File: src/rtl/muldiv_sequencer.sv
// Multi-cycle MULT/MULTU/DIV/DIVU/MTHI/MTLO sequencer owning the HI/LO register pair.
// Fixed-latency multiply, 32-step restoring divide; stalls the pipeline while busy.
module muldiv_sequencer #(
    parameter int unsigned MUL_LATENCY = 4
) (
    input  logic        clk,
    input  logic        reset,
    input  logic        start,
    input  logic [2:0]  op,
    input  logic [31:0] op1,
    input  logic [31:0] op2,
    input  logic        read_hi,
    input  logic        read_lo,
    output logic [31:0] hi_out,
    output logic [31:0] lo_out,
    output logic        busy,
    output logic        stall,
    output logic        done
);

    localparam int unsigned DW = 32;
    localparam int unsigned CW = 5;

    localparam logic [2:0] OP_MULT  = 3'd0;
    localparam logic [2:0] OP_MULTU = 3'd1;
    localparam logic [2:0] OP_DIV   = 3'd2;
    localparam logic [2:0] OP_DIVU  = 3'd3;
    localparam logic [2:0] OP_MTHI  = 3'd4;
    localparam logic [2:0] OP_MTLO  = 3'd5;

    typedef enum logic [1:0] {
        IDLE     = 2'd0,
        MUL_WAIT = 2'd1,
        DIV_ITER = 2'd2,
        DIV_FIX  = 2'd3
    } state_t;

    state_t state, state_n;

    logic [CW-1:0]   cnt;
    logic [DW-1:0]   a_reg;      // original op1 (mul operand, dividend sign / div-by-zero HI)
    logic [DW-1:0]   b_reg;      // op2 for mul, divisor magnitude for div
    logic            is_signed;
    logic            sgn_b;
    logic [DW:0]     rem;
    logic [DW-1:0]   quo;

    logic acc_mul, acc_div, wr_mthi, wr_mtlo, mul_wr, div_wr, div_step, cnt_dec;

    // State register
    always_ff @(posedge clk) begin
        if (reset) state <= IDLE;
        else       state <= state_n;
    end

    // Next-state and control decode
    always_comb begin
        state_n  = state;
        acc_mul  = 1'b0;
        acc_div  = 1'b0;
        wr_mthi  = 1'b0;
        wr_mtlo  = 1'b0;
        mul_wr   = 1'b0;
        div_wr   = 1'b0;
        div_step = 1'b0;
        cnt_dec  = 1'b0;
        case (state)
            IDLE: begin
                if (start) begin
                    case (op)
                        OP_MULT, OP_MULTU: begin
                            acc_mul = 1'b1;
                            state_n = MUL_WAIT;
                        end
                        OP_DIV, OP_DIVU: begin
                            acc_div = 1'b1;
                            state_n = DIV_ITER;
                        end
                        OP_MTHI: wr_mthi = 1'b1;
                        OP_MTLO: wr_mtlo = 1'b1;
                        default: ;
                    endcase
                end
            end
            MUL_WAIT: begin
                if (cnt == '0) begin
                    mul_wr  = 1'b1;
                    state_n = IDLE;
                end else begin
                    cnt_dec = 1'b1;
                end
            end
            DIV_ITER: begin
                div_step = 1'b1;
                if (cnt == '0) state_n = DIV_FIX;
                else           cnt_dec = 1'b1;
            end
            DIV_FIX: begin
                div_wr  = 1'b1;
                state_n = IDLE;
            end
            default: state_n = IDLE;
        endcase
    end

    // Datapath: operand sign handling, product, restoring step, sign fix-up
    logic            op1_neg, op2_neg;
    logic [DW-1:0]   op1_mag, op2_mag;
    logic [2*DW-1:0] product;
    logic [DW+1:0]   shifted;
    logic            ge;
    logic [DW:0]     rem_next;
    logic [DW-1:0]   quo_fix, rem_fix, div_lo, div_hi;
    logic            q_neg, r_neg, div0;

    always_comb begin
        op1_neg  = (op == OP_DIV) && op1[DW-1];
        op2_neg  = (op == OP_DIV) && op2[DW-1];
        op1_mag  = op1_neg ? DW'(-op1) : op1;
        op2_mag  = op2_neg ? DW'(-op2) : op2;
        product  = {{DW{a_reg[DW-1] & is_signed}}, a_reg} *
                   {{DW{b_reg[DW-1] & is_signed}}, b_reg};
        shifted  = {rem, quo[DW-1]};
        ge       = shifted >= {2'b00, b_reg};
        rem_next = ge ? (DW+1)'(shifted - {2'b00, b_reg}) : (DW+1)'(shifted);
        q_neg    = is_signed & (a_reg[DW-1] ^ sgn_b);
        r_neg    = is_signed & a_reg[DW-1];
        quo_fix  = q_neg ? DW'(-quo) : quo;
        rem_fix  = r_neg ? DW'(-rem[DW-1:0]) : rem[DW-1:0];
        div0     = (b_reg == '0);
        div_lo   = div0 ? '1 : quo_fix;
        div_hi   = div0 ? a_reg : rem_fix;
    end

    always_ff @(posedge clk) begin
        if (reset) begin
            cnt       <= '0;
            a_reg     <= '0;
            b_reg     <= '0;
            is_signed <= 1'b0;
            sgn_b     <= 1'b0;
            rem       <= '0;
            quo       <= '0;
            hi_out    <= '0;
            lo_out    <= '0;
            done      <= 1'b0;
        end else begin
            done <= mul_wr | div_wr;
            if (cnt_dec) cnt <= cnt - CW'(1);
            if (acc_mul) begin
                a_reg     <= op1;
                b_reg     <= op2;
                is_signed <= (op == OP_MULT);
                cnt       <= CW'(MUL_LATENCY - 1);
            end
            if (acc_div) begin
                a_reg     <= op1;
                b_reg     <= op2_mag;
                is_signed <= (op == OP_DIV);
                sgn_b     <= op2[DW-1];
                rem       <= '0;
                quo       <= op1_mag;
                cnt       <= CW'(31);
            end
            if (div_step) begin
                rem <= rem_next;
                quo <= {quo[DW-2:0], ge};
            end
            if (wr_mthi) hi_out <= op1;
            if (wr_mtlo) lo_out <= op1;
            if (mul_wr) begin
                hi_out <= product[2*DW-1:DW];
                lo_out <= product[DW-1:0];
            end
            if (div_wr) begin
                hi_out <= div_hi;
                lo_out <= div_lo;
            end
        end
    end

    assign busy  = (state != IDLE);
    assign stall = busy & (start | read_hi | read_lo);

endmodule

File: config.mk
export PLATFORM = asap7
export DESIGN_NAME = muldiv_sequencer
export DESIGN_NICKNAME = d
export VERILOG_FILES = /design/src/rtl/muldiv_sequencer.sv
export SDC_FILE = /design/constraint.sdc
export NUM_CORES = 2
export LEC_CHECK = 0
export BUFFER_PORTS_ARGS = -buffer_cell BUFx3_ASAP7_75t_R
export CAP_MARGIN = 5
export CORE_UTILIZATION = 30
export CORNER = TC
export DETAILED_ROUTE_END_ITERATION = 10
export PLACE_DENSITY_LB_ADDON = 0.2
export SETUP_SLACK_MARGIN = 40.0
export SLEW_MARGIN = 30
export SYNTH_ARGS = -nofsm -noshare
export SYNTH_HDL_FRONTEND = slang
export SYNTH_SLANG_ARGS = --single-unit
File: constraint.sdc
# times in ps, capacitances in fF
create_clock -name clk -period 3630 [get_ports clk]
set_input_delay 544.5 -clock clk [delete_from_list [all_inputs] [get_ports clk]]
set_output_delay 544.5 -clock clk [all_outputs]
set_load 5 [all_outputs]
==> results.py <==
metrics = {
    "yosys": {
        "yosys-top-cells-count": "INVx1 (1949), NOR2x1 (1066), FAx1 (1032)",
        "ys_seq_elements": 203,
        "synth_cells": 7072,
        "yosys_warnings": 1,
        "yosysMostFrequentCell": "INVx1",
        "synth.area.top_cells": "FAx1 (28%), NOR2x1 (12%), INVx1 (11%)",
        "synthesis.nets": 8176,
        "avgSynthCellArea_um2": 0.107,
        "yosysUniqueCellTypes": 39,
        "synth_area_leader_cell": "FAx1",
        "synth_top_flop_cell": "DFFHQNx1",
        "async_flop_share_pct": 0,
        "netlist_area_um2": 759,
        "yosysSeqAreaShare_pct": 7.80,
        "synth_top_area_share_pct": 27.8,
    },
    "setup_path": {
        "cpMostUsedCell": "INVx1",
        "cp.arrival_ps": 1427,
        "critical_path.endpoint_type": "flop",
        "slowest_delay_ps": 106,
        "crit_slowest_cell": "INVx1",
        "crit_type": "reg2reg",
        "critPathMaxFanout": 44,
        "required_ps": 3694,
        "start_kind": "flop",
    },
    "drt": {
        "antenna_left": 0,
        "drcViolationCount": 0,
        "drt-pass1-iter-count": 6,
        "num_vias": 54400,
        "routedWlPerCell_um": 2.98,
        "via_per_inst": 7.27,
        "wl_mm": 22.3,
        "first_iter_violations": 1149,
    },
    "cells_and_area": {
        "postLayoutCellArea_um2": 781,
        "largest_reg_flops": 33,
        "drive_gt1_share_pct": 26.1,
        "seqCellArea_um2": 60.1,
        "finalNetCount": 8026,
        "antenna_cells": 0,
        "area_growth_pct": 2.97,
        "regMostFlops": "rem",
        "n_fill_cell": 12300,
        "multi_input_area_um2": 583,
    },
    "grt": {
        "grt_max_degree": 137,
        "grt_pass1_wl_mm": 32.6,
        "grtUsageTotal_pct": 9.82,
        "overflow": 0,
        "grt_pass1_vias": 50500,
    },
    "clocking": {
        "ctsLongestPathBuffers": 3,
        "numCtsBuffers": 16,
        "cts_resized": 0,
        "cts_root_buffer": "BUFx16f",
        "cts_tree": "done",
        "clkLatencyLatePin_ps": 82,
        "hold_buffers": 0,
        "clk_pin_slew_ps": 16,
        "cts_sinks": 203,
        "htreeDepth": 1,
        "cts_setup_buffers": 0,
    },
    "sta": {
        "period_share_pct": 37.5,
        "rsz0062_at_grt": "no",
        "period_minus_slack_ps": 1363,
        "slew_violations": 0,
        "hold_viol": 0,
        "skew_ps": 8.13,
        "slew_headroom_pct": 26.2,
        "max_freq_mhz": 734,
        "worstMarginPinSlew_ps": 236,
        "setup_violations": 0,
        "tns_ps": 0,
    },
    "placed_design": {
        "dpl_cell_area_um2": 767,
        "port_buffers": 138,
        "hpwl_mm": 18.0,
        "place_congestion": 0.605,
    },
    "floorplanning": {
        "die-area_mm2": 0.00273,
        "rows": 185,
        "core_area_mm2": 0.00251,
        "fp.dieW_um": 52.3,
        "ios": 139,
        "start_util_pct": 30.2,
        "die_h_um": 52.3,
    },
    "run": {
        "cap_violations": 0,
    },
    "power_and_ir_drop": {
        "power.leakage_nw": 750,
        "power_density_mw_per_mm2": 682,
        "peakVddDrop_uv": 395,
    },
    "worst_hold_path": {
        "min_path_type": "reg2reg",
    },
    "status": {
        "status": "completed",
    },
}
-- per-layer routing --
metal | vias to the layer above | track usage, % | routed length, um
M1 | 18000 | - | -
M2 | 33100 | 24.8 | 9180
M3 | 3033 | 20.1 | 11000
M4 | 232 | 1.93 | 1870
M5 | 2 | 0.799 | 312
M6 | 0 | 0 | 2
M7 | - | 0 | 0
-- per-stage QoR --
step | utilization [%] | power [mW] | setup WS (ps) | cells | hold WS (ps)
after global placement | 30.5 | 0.444 | 2285 | 7440 | 59.5
after global routing | 31.1 | 0.552 | 2224 | 7489 | 64.7
after detailed placement | 30.6 | 0.445 | 2276 | 7444 | 59.9
final | 31.1 | 0.533 | 2267 | 7489 | 60.2
after CTS | 30.9 | 0.530 | 2278 | 7472 | 60.5
after floorplan | - | 0.385 | 2343 | 7072 | 56.4
-- placed cells by master, fill, tap and decap left out, types with 140 or more instances in the layout --
cell / synthesis / final
AND2x2: 191 / 191
AO21x1: 194 / 194
BUFx3: 1 / 223
DFFHQNx1: 203 / 140
FAx1: 1032 / 1032
INVx1: 1949 / 1947
MAJx2: 146 / 146
NAND2x1: 248 / 248
NOR2x1: 1066 / 1066
OA21x2: 155 / 155
OR2x2: 226 / 226
XNOR2x2: 404 / 404
XOR2x2: 194 / 194
-- logic make-up after synthesis --
| family | share of synthesized area (%) |
|---|---|
| simple gates | 23.4 |
| buf+inv | 15.3 |
| fa+ha+maj | 30.3 |
| xor+xnor | 12.7 |
| flops | 7.80 |
| compound gates | 10.5 |
-- layout make-up --
| cell class | instances | share of cell area [%] |
|---|---|---|
| multi-input combinational | 4500 | 74.7 |
| timing repair buffer | 251 | 3.41 |
| sequential | 203 | 7.70 |
| inverter | 1950 | 10.9 |
| tap | 557 | 2.08 |
| clock buffer | 26 | 1.16 |
| clock inverter | 2 | 0.0280 |
-- worst paths after layout --
path / from / to / slack [ps] / cells past startpoint
max: a_reg[31] / hi_out[28] / 2267 / 30
min: hi_out[0] / hi_out[0] / 60 / 1
max reg2reg: a_reg[31] / hi_out[28] / 2267 / 30
min reg2reg: hi_out[0] / hi_out[0] / 60 / 1
-- critical path, delay by kind of cell, from the launching register on --
family	cells	cell delay, ps
adder cells (fa/ha/maj)	7	351
flip-flops	1	55
XOR/XNOR	3	129
buffers and inverters	8	392
AND/OR/NAND/NOR	5	170
AO/OA/AOI/OAI	7	205
-- report_power, final --
| group | internal, mW | leakage [nW] | switching (mW) |
|---|---|---|---|
| clock | 0.0556 | 14.7 | 0.0305 |
| sequential | 0.0746 | 48.4 | 0.0130 |
| combinational | 0.141 | 687 | 0.218 |
| total | 0.271 | 750 | 0.261 |
No activity file was read; power rests on OpenSTA's default activity.
